$ cat src/rtl/prio_codec_pkg.sv
// Shared types and constants for the 2-to-4 priority decoder slice.
package prio_codec_pkg;

  typedef enum logic {
    IDLE = 1'b0,
    HOLD = 1'b1
  } state_t;

  localparam int unsigned CNT_W           = 3;
  localparam int unsigned HOLD_CYCLES_DEF = 4;

  // One-hot expansion of a 2-bit index.
  function automatic logic [3:0] onehot4(input logic [1:0] idx);
    return 4'b0001 << idx;
  endfunction

endpackage

$ cat src/rtl/prio_decoder_2to4_if.sv
// Encoder-side handshake plus decoded outputs of the priority decoder.
interface prio_decoder_2to4_if;
  logic [1:0] q;
  logic       v;
  logic       in_valid;
  logic       in_ready;
  logic [3:0] d;
  logic       d_valid;
  logic       busy;
  logic [3:0] mask;
  logic       mask_clr;

  modport master (
    output q, v, in_valid, mask_clr,
    input  in_ready, d, d_valid, busy, mask
  );

  modport slave (
    input  q, v, in_valid, mask_clr,
    output in_ready, d, d_valid, busy, mask
  );
endinterface

$ cat src/rtl/dec_2to4.sv
// Combinational 2-to-4 decoder; all-zero code when the encoder reports no request.
module dec_2to4
  import prio_codec_pkg::*;
(
  input  logic [1:0] q,
  input  logic       v,
  output logic [3:0] code
);

  // Decode the index only when it is valid.
  always_comb begin
    code = '0;
    if (v) code = onehot4(q);
  end

endmodule

$ cat src/rtl/prio_decoder_2to4.sv
// Registers a decoded one-hot code and holds it for HOLD_CYCLES cycles,
// tracking a sticky mask of every code decoded since the last clear.
module prio_decoder_2to4
  import prio_codec_pkg::*;
#(
  parameter int unsigned HOLD_CYCLES = HOLD_CYCLES_DEF
)(
  input  logic                  clk,
  input  logic                  rst_n,
  prio_decoder_2to4_if.slave    bus
);

  localparam logic [CNT_W-1:0] CNT_LOAD = CNT_W'(HOLD_CYCLES - 1);

  state_t           state;
  state_t           state_nxt;
  logic [CNT_W-1:0] cnt;
  logic [CNT_W-1:0] cnt_nxt;
  logic [3:0]       d_r;
  logic [3:0]       d_nxt;
  logic             d_valid_r;
  logic             d_valid_nxt;
  logic [3:0]       mask_r;
  logic [3:0]       mask_nxt;
  logic [3:0]       code;
  logic             xfer;

  dec_2to4 u_dec (
    .q    (bus.q),
    .v    (bus.v),
    .code (code)
  );

  assign xfer         = bus.in_valid && (state == IDLE);
  assign bus.in_ready = (state == IDLE);
  assign bus.busy     = (state == HOLD);
  assign bus.d        = d_r;
  assign bus.d_valid  = d_valid_r;
  assign bus.mask     = mask_r;

  // Next-state, hold counter and output register values.
  always_comb begin
    state_nxt   = state;
    cnt_nxt     = cnt;
    d_nxt       = d_r;
    d_valid_nxt = d_valid_r;
    case (state)
      IDLE: begin
        // Outside a hold, d/d_valid last exactly one cycle per transfer.
        d_nxt       = '0;
        d_valid_nxt = 1'b0;
        cnt_nxt     = '0;
        if (xfer) begin
          d_nxt       = code;
          d_valid_nxt = 1'b1;
          if (bus.v) begin
            state_nxt = HOLD;
            cnt_nxt   = CNT_LOAD;
          end
        end
      end
      HOLD: begin
        if (cnt == '0) begin
          state_nxt   = IDLE;
          d_nxt       = '0;
          d_valid_nxt = 1'b0;
        end else begin
          cnt_nxt = cnt - CNT_W'(1);
        end
      end
      default: state_nxt = IDLE;
    endcase
  end

  // Sticky mask: clear first, then OR in the newly accepted code.
  always_comb begin
    mask_nxt = bus.mask_clr ? '0 : mask_r;
    if (xfer && bus.v) mask_nxt = mask_nxt | code;
  end

  // State and output registers with synchronous active-low reset.
  always_ff @(posedge clk) begin
    if (!rst_n) begin
      state     <= IDLE;
      cnt       <= '0;
      d_r       <= '0;
      d_valid_r <= 1'b0;
      mask_r    <= '0;
    end else begin
      state     <= state_nxt;
      cnt       <= cnt_nxt;
      d_r       <= d_nxt;
      d_valid_r <= d_valid_nxt;
      mask_r    <= mask_nxt;
    end
  end

endmodule

$ cat src/flat_wrapper.sv
// flat-port wrapper written by rule: the top's interface ports become plain ports
module prio_decoder_2to4_flat import prio_codec_pkg::*;
#(
  parameter int unsigned HOLD_CYCLES = HOLD_CYCLES_DEF
)
  (clk, rst_n, bus_q, bus_v, bus_in_valid, bus_mask_clr, bus_in_ready, bus_d, bus_d_valid, bus_busy, bus_mask);
  prio_decoder_2to4_if bus_i ();
  input  logic clk;
  input  logic rst_n;
  input wire logic [$bits(bus_i.q)-1:0] bus_q;
  input wire logic [$bits(bus_i.v)-1:0] bus_v;
  input wire logic [$bits(bus_i.in_valid)-1:0] bus_in_valid;
  input wire logic [$bits(bus_i.mask_clr)-1:0] bus_mask_clr;
  output wire logic [$bits(bus_i.in_ready)-1:0] bus_in_ready;
  output wire logic [$bits(bus_i.d)-1:0] bus_d;
  output wire logic [$bits(bus_i.d_valid)-1:0] bus_d_valid;
  output wire logic [$bits(bus_i.busy)-1:0] bus_busy;
  output wire logic [$bits(bus_i.mask)-1:0] bus_mask;
  assign bus_i.q = bus_q;
  assign bus_i.v = bus_v;
  assign bus_i.in_valid = bus_in_valid;
  assign bus_i.mask_clr = bus_mask_clr;
  assign bus_in_ready = bus_i.in_ready;
  assign bus_d = bus_i.d;
  assign bus_d_valid = bus_i.d_valid;
  assign bus_busy = bus_i.busy;
  assign bus_mask = bus_i.mask;
  prio_decoder_2to4 #(.HOLD_CYCLES(HOLD_CYCLES)) u_core (.clk(clk), .rst_n(rst_n), .bus(bus_i));
endmodule
$ cat config.mk
export PLATFORM = asap7
export DESIGN_NAME = prio_decoder_2to4_flat
export DESIGN_NICKNAME = d
export VERILOG_FILES = /design/src/rtl/prio_codec_pkg.sv /design/src/rtl/prio_decoder_2to4_if.sv /design/src/rtl/dec_2to4.sv /design/src/rtl/prio_decoder_2to4.sv /design/src/flat_wrapper.sv
export SDC_FILE = /design/constraint.sdc
export NUM_CORES = 1
export LEC_CHECK = 0
export ABC_AREA = 1
export ABC_CLOCK_PERIOD_IN_PS = 220
export BUFFER_PORTS_ARGS = -buffer_cell BUFx2_ASAP7_75t_R
export CORE_MARGIN = 1
export CORE_UTILIZATION = 53
export CORNER = TC
export CTS_BUF_LIST = BUFx8_ASAP7_75t_R
export DETAILED_ROUTE_END_ITERATION = 7
export GPL_TIMING_DRIVEN = 0
export PLACE_DENSITY_LB_ADDON = 0.12
export REMOVE_ABC_BUFFERS = 1
export SYNTH_ARGS = -nofsm -noshare
export SYNTH_HDL_FRONTEND = slang
export SYNTH_SLANG_ARGS = --single-unit
$ cat constraint.sdc
# times in ps, capacitances in fF
create_clock -name clk -period 220 [get_ports clk]
set_clock_uncertainty 20 [all_clocks]
set_input_delay 44 -clock clk [delete_from_list [all_inputs] [get_ports clk]]
set_output_delay 44 -clock clk [all_outputs]
set_load 1 [all_outputs]
==> flow_metrics.py, run 1 <==
metrics = {
    "routing": {
        "drtAntennaViolNets": 0,
        "vias": 643,
        "drc": 0,
        "dr.pass1.iters": 2,
        "drtIter0Drc": 3,
        "vias_per_cell": 5.14,
        "routed_wl_um": 150,
        "wire_per_inst_um": 1.20,
    },
    "setup_path": {
        "cp_slowest_cell": "DFFHQNx2",
        "crit_path_cell_trace": "INVx5 > BUFx2",
        "cp-start-kind": "register",
        "crit_path_start": "u_core.bus.busy",
        "r2r_end": "u_core.cnt[0]",
        "cp-end-kind": "output pin",
        "critical_path_class": "reg2out",
        "crit_fanout": 4,
        "critPathMaxStageDelay_ps": 74,
        "crit_end": "bus_busy",
        "r2r_cells": 5,
        "reg2reg_from": "u_core.bus.busy",
        "worstPathRequired_ps": 156,
        "worst_ep_arrival_time_ps": 150,
        "rrSetupSlack_ps": 16,
    },
    "grt": {
        "grt_first_pass_wirelength_um": 267,
        "grt_max_degree": 9,
        "use_m4_pct": 2.16,
        "grt_busiest_layer": "M2",
        "gr-total-overflow": 0,
        "use_m3_pct": 10.2,
        "grt_pass1_vias": 652,
        "use_m2_pct": 10.6,
        "track_usage_pct": 5.37,
    },
    "timing": {
        "min_period_ps": 214,
        "setup_slack_ps": 6.37,
        "hold_viol": 0,
        "drv_slew": 0,
        "fin_tns_setup_ps": 0,
        "setup_violations": 0,
        "holdWs_ps": 12.5,
        "rsz0062_at_grt": "no",
        "period_share_pct": 97.1,
        "worstMarginPinSlew_ps": 62.8,
        "fmax_mhz": 4680,
        "maxSlewHeadroom_pct": 80.4,
    },
    "final_layout": {
        "final_net_count": 103,
        "final_util_pct": 72.0,
        "antenna_cells": 0,
        "fillers": 105,
        "drive_gt1_share_pct": 36.8,
        "final_cell_mix": "BUFx2, INVx1, DFFHQNx1",
        "area_growth_pct": 25.4,
        "layout_commonest_cell": "BUFx2",
    },
    "logic_synthesis": {
        "synth_cells": 74,
        "seq_area_frac_synth_pct": 38.2,
        "postSynth.asyncResetShare_pct": 0,
        "synth_seq_cells": 13,
        "yosysWarningCount": 1,
        "synth_ff_type": "DFFHQNx1",
        "synth.avg_cell_area_um2": 0.134,
        "syn_area_um2": 9.91,
        "ys_types": 18,
    },
    "floorplanning": {
        "rows": 15,
        "die_x_um": 6.33,
        "core-area_um2": 17.3,
        "io_pins": 18,
        "die_h_um": 6.33,
        "initial_core_util_pct": 57.4,
        "die_area_um2": 40.0,
    },
    "clock_network": {
        "cts_tree": "done",
        "clk_pin_slew_worst_paths_ps": 12,
        "cts_buffers": 3,
        "insertion_delay_ps": 43,
        "htreeDepth": 1,
        "clkSinkCount": 13,
        "cts_hold_buffers": 0,
        "cts_root_buf": "BUFx8",
        "clockBufferDepth": 2,
    },
    "placed_design": {
        "place_ws_ps": 8.99,
        "dp_hpwl_um": 121,
        "place_congestion": 0.476,
        "port_buffers": 17,
    },
    "power": {
        "p_total_w": 0.000172,
        "p_leak_nw": 10.3,
        "vdd_drop_max_uv": 5380,
        "p_per_area_nw_per_um2": 13800,
    },
    "hold_path": {
        "whs_path_depth": 3,
        "hold_path_class": "in2reg",
    },
    "run_status": {
        "status": "completed",
    },
    "run": {
        "cap_violations": 0,
    },
}
[metrics by stage]
| stage | std cells | area [um2] |
|---|---|---|
| global placement | 119 | 11.7 |
| finish | 125 | 12.4 |
| floorplan | 72 | 9.56 |
| global route | 125 | 12.4 |
| CTS | 125 | 12.4 |
| detailed placement | 119 | 11.7 |
[logic make-up after synthesis]
logic type / Yosys count / synth area share [%]
compound gates: 15 / 17.1
xor+xnor: 1 / 1.62
buf+inv: 19 / 11.8
flops: 13 / 38.2
simple gates: 26 / 31.3
[layout make-up]
class | count | area, um2 | share of cell area (%)
clock buffers | 3 | 0.525 | 4.22
clock inverters | 1 | 0.0437 | 0.352
inverters | 17 | 0.816 | 6.57
multi-input cells | 42 | 4.96 | 39.9
flip-flops and latches | 13 | 3.81 | 30.6
well taps | 30 | 0.875 | 7.03
repair buffers | 19 | 1.41 | 11.4
[per-layer routing]
layer / routed length, um / vias up
M6: 0 / 0
M7: 0 / -
M3: 73 / 29
M4: 13 / 10
M5: 7 / 0
M2: 56 / 337
M1: - / 267
[Yosys cell counts (2+ instances only)]
library cell   n  area share [%]
NAND2x1        5             4.4
OA21x2         4             4.1
NOR2x1         9             7.9
NOR2x2         2             2.9
NAND3x1        6             9.7
INVx1         15             6.6
DFFHQNx1      13              38
OAI21x1        4             4.7
AOI21x1        7             8.2
[power breakdown]
part	total [W]	internal [W]	switching, W
logic	0.0000251	0.0000103	0.0000148
registers	0.0000760	0.0000736	0.00000239
clock network	0.0000709	0.0000470	0.0000239
total	0.000172	0.000131	0.0000411
[sequential cells by signal, summed over array words and instances, names as in the netlist]
register            count
u_core.cnt              3
u_core.bus.d_valid      1
u_core.bus.mask         4
u_core.bus.busy         1
u_core.bus.d            4
[worst min path at each step]
| stage | start | to | slack (ps) |
|---|---|---|---|
| finish | rst_n | u_core.bus.d[3] | 12 |
| global route | rst_n | u_core.bus.d[3] | 13 |
| CTS | rst_n | u_core.bus.busy | 13 |
| detailed placement | u_core.bus.d[3] | u_core.bus.d[3] | 47 |
| global placement | u_core.bus.mask[0] | u_core.bus.mask[0] | 46 |
| floorplan | rst_n | u_core.bus.d[1] | 25 |
[worst max-delay path: cells and delay by family, from the launching register on]
kind,cells,cell delay [ps]
buf+inv,2,32
flops,1,74
[repair_timing]
action / CTS / global route
resized for setup: 1 / 0
setup buffers: 2 / 0
endpoints found under the setup margin: 2 / 0
Note: power is estimated with default switching activity, not from simulation.
==> run 2, diff against run 1 <==
CORE_UTILIZATION = 52   (was 53)
CTS_BUF_LIST = default   (was BUFx8_ASAP7_75t_R)
==> run 2 against run 1 <==
Effect of this change:
- flip-flop and latch count is the same
- clock power shrank 42%
- die area grew 1.3%
- worst hold slack lost 2.7 ps
- sequential share of layout area grew 0.47 points
- cell count grew 0.80%
- global-route usage shrank 0.28 points
- total power shrank 18%
- register-to-register slack gained 6 ps
==> flow_metrics.py, run 2 (synthesis gave the netlist of run 1 again) <==
metrics = {
    "timing": {
        "setup_violations": 0,
        "fin_tns_setup_ps": 0,
        "worstMarginPinSlew_ps": 63.3,
        "fmax_mhz": 4700,
        "holdWs_ps": 9.80,
        "drv_slew": 0,
        "period_share_pct": 96.7,
        "rsz0062_at_grt": "no",
        "hold_viol": 0,
        "min_period_ps": 213,
        "maxSlewHeadroom_pct": 80.2,
    },
    "run": {
        "cap_violations": 0,
    },
    "hold_path": {
        "hold_path_class": "in2reg",
    },
    "clock_network": {
        "htreeDepth": 1,
        "cts_buffers": 3,
        "clk_pin_slew_worst_paths_ps": 24,
        "clockBufferDepth": 2,
        "cts_root_buf": "BUFx2",
        "cts_tree": "done",
        "cts_hold_buffers": 0,
        "insertion_delay_ps": 41,
        "clkSinkCount": 13,
    },
    "routing": {
        "dr.pass1.iters": 2,
        "drtIter0Drc": 8,
        "drc": 0,
        "vias": 636,
        "vias_per_cell": 5.05,
        "wire_per_inst_um": 1.13,
        "routed_wl_um": 143,
        "drtAntennaViolNets": 0,
    },
    "placed_design": {
        "dp_hpwl_um": 117,
        "place_congestion": 0.479,
        "port_buffers": 17,
    },
    "floorplanning": {
        "die_area_um2": 40.5,
        "die_x_um": 6.37,
        "core-area_um2": 17.5,
        "die_h_um": 6.37,
        "rows": 15,
        "initial_core_util_pct": 56.7,
        "io_pins": 18,
    },
    "final_layout": {
        "final_util_pct": 70.0,
        "antenna_cells": 0,
        "area_growth_pct": 23.5,
        "final_net_count": 104,
        "final-seq-area_um2": 3.81,
        "multi_input_area_um2": 4.96,
        "final_cell_mix": "BUFx2, INVx1, DFFHQNx1",
        "fillers": 112,
        "layout_commonest_cell": "BUFx2",
        "drive_gt1_share_pct": 38.5,
    },
    "setup_path": {
        "cp-end-kind": "output pin",
        "crit_fanout": 4,
        "worst_ep_arrival_time_ps": 149,
        "critical_path_class": "reg2out",
        "worstPathRequired_ps": 156,
        "cp-start-kind": "register",
    },
    "grt": {
        "grt_pass1_vias": 710,
        "track_usage_pct": 5.08,
        "grt_first_pass_wirelength_um": 262,
        "grt_max_degree": 9,
        "gr-total-overflow": 0,
    },
    "power": {
        "p_per_area_nw_per_um2": 11500,
        "p_leak_nw": 10.0,
        "vdd_drop_max_uv": 2980,
    },
    "run_status": {
        "status": "completed",
    },
}
[run 2: changes by cell type in the layout (fill, tap and decap cells not counted), sizes merged]
cell	before	now
BUF	22	24
INV	18	17
[run 2: cell type report]
class | count | area share [%]
sequential | 13 | 31.1
tap | 30 | 7.14
timing repair buffer | 20 | 12.3
inverter | 17 | 6.67
clock buffer | 4 | 2.38
multi-input combinational | 42 | 40.5
[run 2: worst max-delay path, cell delays in order (launching register included)]
cell,delay (ps)
DFFHQNx2,76
INVx5,12
BUFx2,19
[run 2: timing repair]
action / in CTS / in global routing
setup endpoints to repair: 2 / 0
setup buffers: 3 / 0
resized for setup: 1 / 0
[run 2: power breakdown]
group | switching [W] | internal [W]
Sequential | 0.00000226 | 0.0000726
Combinational | 0.0000148 | 0.0000106
Clock | 0.0000226 | 0.0000185
[run 2: layer usage]
layer  track usage (%)  routed length (um)  vias up
M6                   0                   0        0
M2                9.68                  54      328
M1                   -                   -      269
M3                9.85                  69       23
M7                   0                   0        -
M5                3.55                  11        0
M4                1.94                   8       16
[run 2: final timing paths]
kind / start / to / slack [ps] / cells after the start
hold reg to reg: u_core.bus.mask[0] / u_core.bus.mask[0] / 46 / 3
hold / removal: rst_n / u_core.bus.d[1] / 10 / 3
setup reg to reg: u_core.bus.busy / u_core.bus.d[3] / 22 / 5
setup / recovery: u_core.bus.busy / bus_busy / 7 / 2
[run 2: stage by stage]
| step | worst slack, ps | instances | total power, W | instance area, um2 |
|---|---|---|---|---|
| floorplan | 16.1 | 72 | 0.0000947 | 9.56 |
| global placement | 9.65 | 119 | 0.000102 | 11.7 |
| detailed placement | 9.09 | 119 | 0.000102 | 11.7 |
| CTS | 7.30 | 126 | 0.000142 | 12.2 |
| global route | 3.21 | 126 | 0.000146 | 12.2 |
| finish | 7.20 | 126 | 0.000141 | 12.2 |
==> run 3, diff against run 2 <==
REMOVE_ABC_BUFFERS = default   (was 1)
==> run 3 against run 2 <==
Effect of this change:
- cell count up 0.79%
- setup slack lost 4.6 ps
- design area is 2.9% higher
- global-route usage fell by 0.073 points
- die area unchanged
- flip-flop and latch count is the same
- sequential power hardly changed
- utilization is 2.0 points higher
- routed wire length decreased by 0.70%
- worst hold slack lost 5.3 ps
- critical path type unchanged
==> flow_metrics.py, run 3 (synthesis gave the netlist of run 1 again) <==
metrics = {
    "setup_path": {
        "cp-start-kind": "register",
        "r2r_end": "u_core.bus.d[3]",
        "crit_path_cell_trace": "BUFx12 > INVx8 > BUFx6f",
        "r2r_cells": 6,
        "critical_path_class": "reg2out",
        "critPathMaxStageDelay_ps": 59,
        "cp_slowest_cell": "DFFHQNx1",
        "worst_ep_arrival_time_ps": 153,
        "cp-end-kind": "output pin",
        "reg2reg_from": "u_core.bus.busy",
        "crit_fanout": 2,
        "worstPathRequired_ps": 156,
        "rrSetupSlack_ps": 12,
    },
    "timing": {
        "fmax_mhz": 4600,
        "rsz0062_at_grt": "yes",
        "worstMarginPinSlew_ps": 63.7,
        "maxSlewHeadroom_pct": 80.1,
        "min_period_ps": 217,
        "setup_slack_ps": 2.64,
        "setup_violations": 0,
        "drv_slew": 0,
        "period_share_pct": 98.8,
        "hold_viol": 0,
        "fin_tns_setup_ps": 0,
    },
    "routing": {
        "wl_m3_um": 65,
        "wl_m2_um": 58,
        "wl_m4_um": 10,
        "wire_per_inst_um": 1.12,
        "drc": 0,
        "vias": 616,
        "drtAntennaViolNets": 0,
        "dr.pass1.iters": 3,
        "drtIter0Drc": 18,
        "vias_per_cell": 4.85,
        "routed_wl_um": 142,
    },
    "clock_network": {
        "cts_buffers": 3,
        "htreeDepth": 1,
        "clkSinkCount": 13,
        "insertion_delay_ps": 41,
        "clockBufferDepth": 2,
        "cts_tree": "done",
        "cts_root_buf": "BUFx2",
        "clk_pin_slew_worst_paths_ps": 24,
    },
    "final_layout": {
        "antenna_cells": 0,
        "layout_commonest_cell": "BUFx2",
        "final_cell_mix": "BUFx2, INVx1, DFFHQNx1",
        "drive_gt1_share_pct": 38.1,
        "area_growth_pct": 27.1,
        "final_cell_area_um2": 12.6,
        "fillers": 91,
        "layout.cells.non_filler": 127,
        "final_net_count": 105,
    },
    "floorplanning": {
        "die_h_um": 6.37,
        "rows": 15,
        "io_pins": 18,
        "die_x_um": 6.37,
        "core-area_um2": 17.5,
        "initial_core_util_pct": 56.7,
        "die_area_um2": 40.5,
    },
    "placed_design": {
        "place_ws_ps": 25.9,
        "place_congestion": 0.508,
        "place_area_um2": 12.0,
        "dp_cells": 120,
        "dp_hpwl_um": 118,
        "port_buffers": 16,
    },
    "logic_synthesis": {
        "synth_fp_nets": 81,
    },
    "hold_path": {
        "hold_path_class": "in2reg",
        "whs_path_depth": 3,
        "whs_endpoint": "u_core.bus.d[1]",
        "hold_start": "rst_n",
    },
    "grt": {
        "grt_max_degree": 9,
        "track_usage_pct": 5.01,
        "grt_first_pass_wirelength_um": 257,
        "gr-total-overflow": 0,
        "grt_pass1_vias": 642,
    },
    "power": {
        "p_per_area_nw_per_um2": 11300,
        "vdd_drop_max_uv": 3800,
        "p_total_w": 0.000143,
        "p_leak_nw": 10.9,
    },
    "run_status": {
        "status": "completed",
    },
    "run": {
        "cap_violations": 0,
    },
}
run 3: per-layer routing:
metal	share of wire, %	GRT usage, %
M3	46	9.46
M5	5.6	3.02
M4	7.0	2.65
M2	41	9.57
M6	0	0
M7	0	0
run 3: worst max-delay path: cells and delay by family, from the launching register on:
kind                   cells  cell delay [ps]
flip-flops                 1               59
buffers and inverters      3               53
run 3: layout make-up:
cell class,count,area (um2),share of cell area (%)
inverter,17,0.860,6.83
multi-input combinational,42,4.96,39.4
timing repair buffer,19,1.50,11.9
tap,30,0.875,6.94
sequential,13,3.79,30.1
clock buffer,4,0.292,2.31
buffer,2,0.321,2.55
run 3: worst max-delay path by stage:
stage | start | end | slack (ps) | cells past startpoint
2_1_floorplan | u_core.cnt[0] | u_core.bus.d[1] | 34 | 4
3_3_place_gp | u_core.cnt[0] | u_core.bus.d[3] | 26 | 4
3_5_place_dp | u_core.cnt[0] | u_core.bus.d[3] | 26 | 4
4_1_cts | u_core.bus.busy | bus_busy | 1 | 3
5_1_grt | u_core.bus.busy | bus_busy | -3 | 3
6_report | u_core.bus.busy | bus_busy | 3 | 3
run 3: through the flow:
stage	util (%)	hold slack, ps
finish	72.0	4.45
CTS	71.5	4.27
floorplan	-	40.4
global route	72.0	2.97
global placement	68.3	45.8
detailed placement	68.3	46.7
run 3: repair_timing:
item	4_1_cts	5_1_grt
resized for setup	6	0
hold buffers	0	0
setup buffers	2	1
endpoints found under the setup margin	1	1
run 3: power breakdown:
part / total, W / internal [W] / switching [W]
registers: 0.0000745 / 0.0000725 / 0.00000196
logic: 0.0000278 / 0.0000123 / 0.0000155
clock network: 0.0000405 / 0.0000184 / 0.0000221
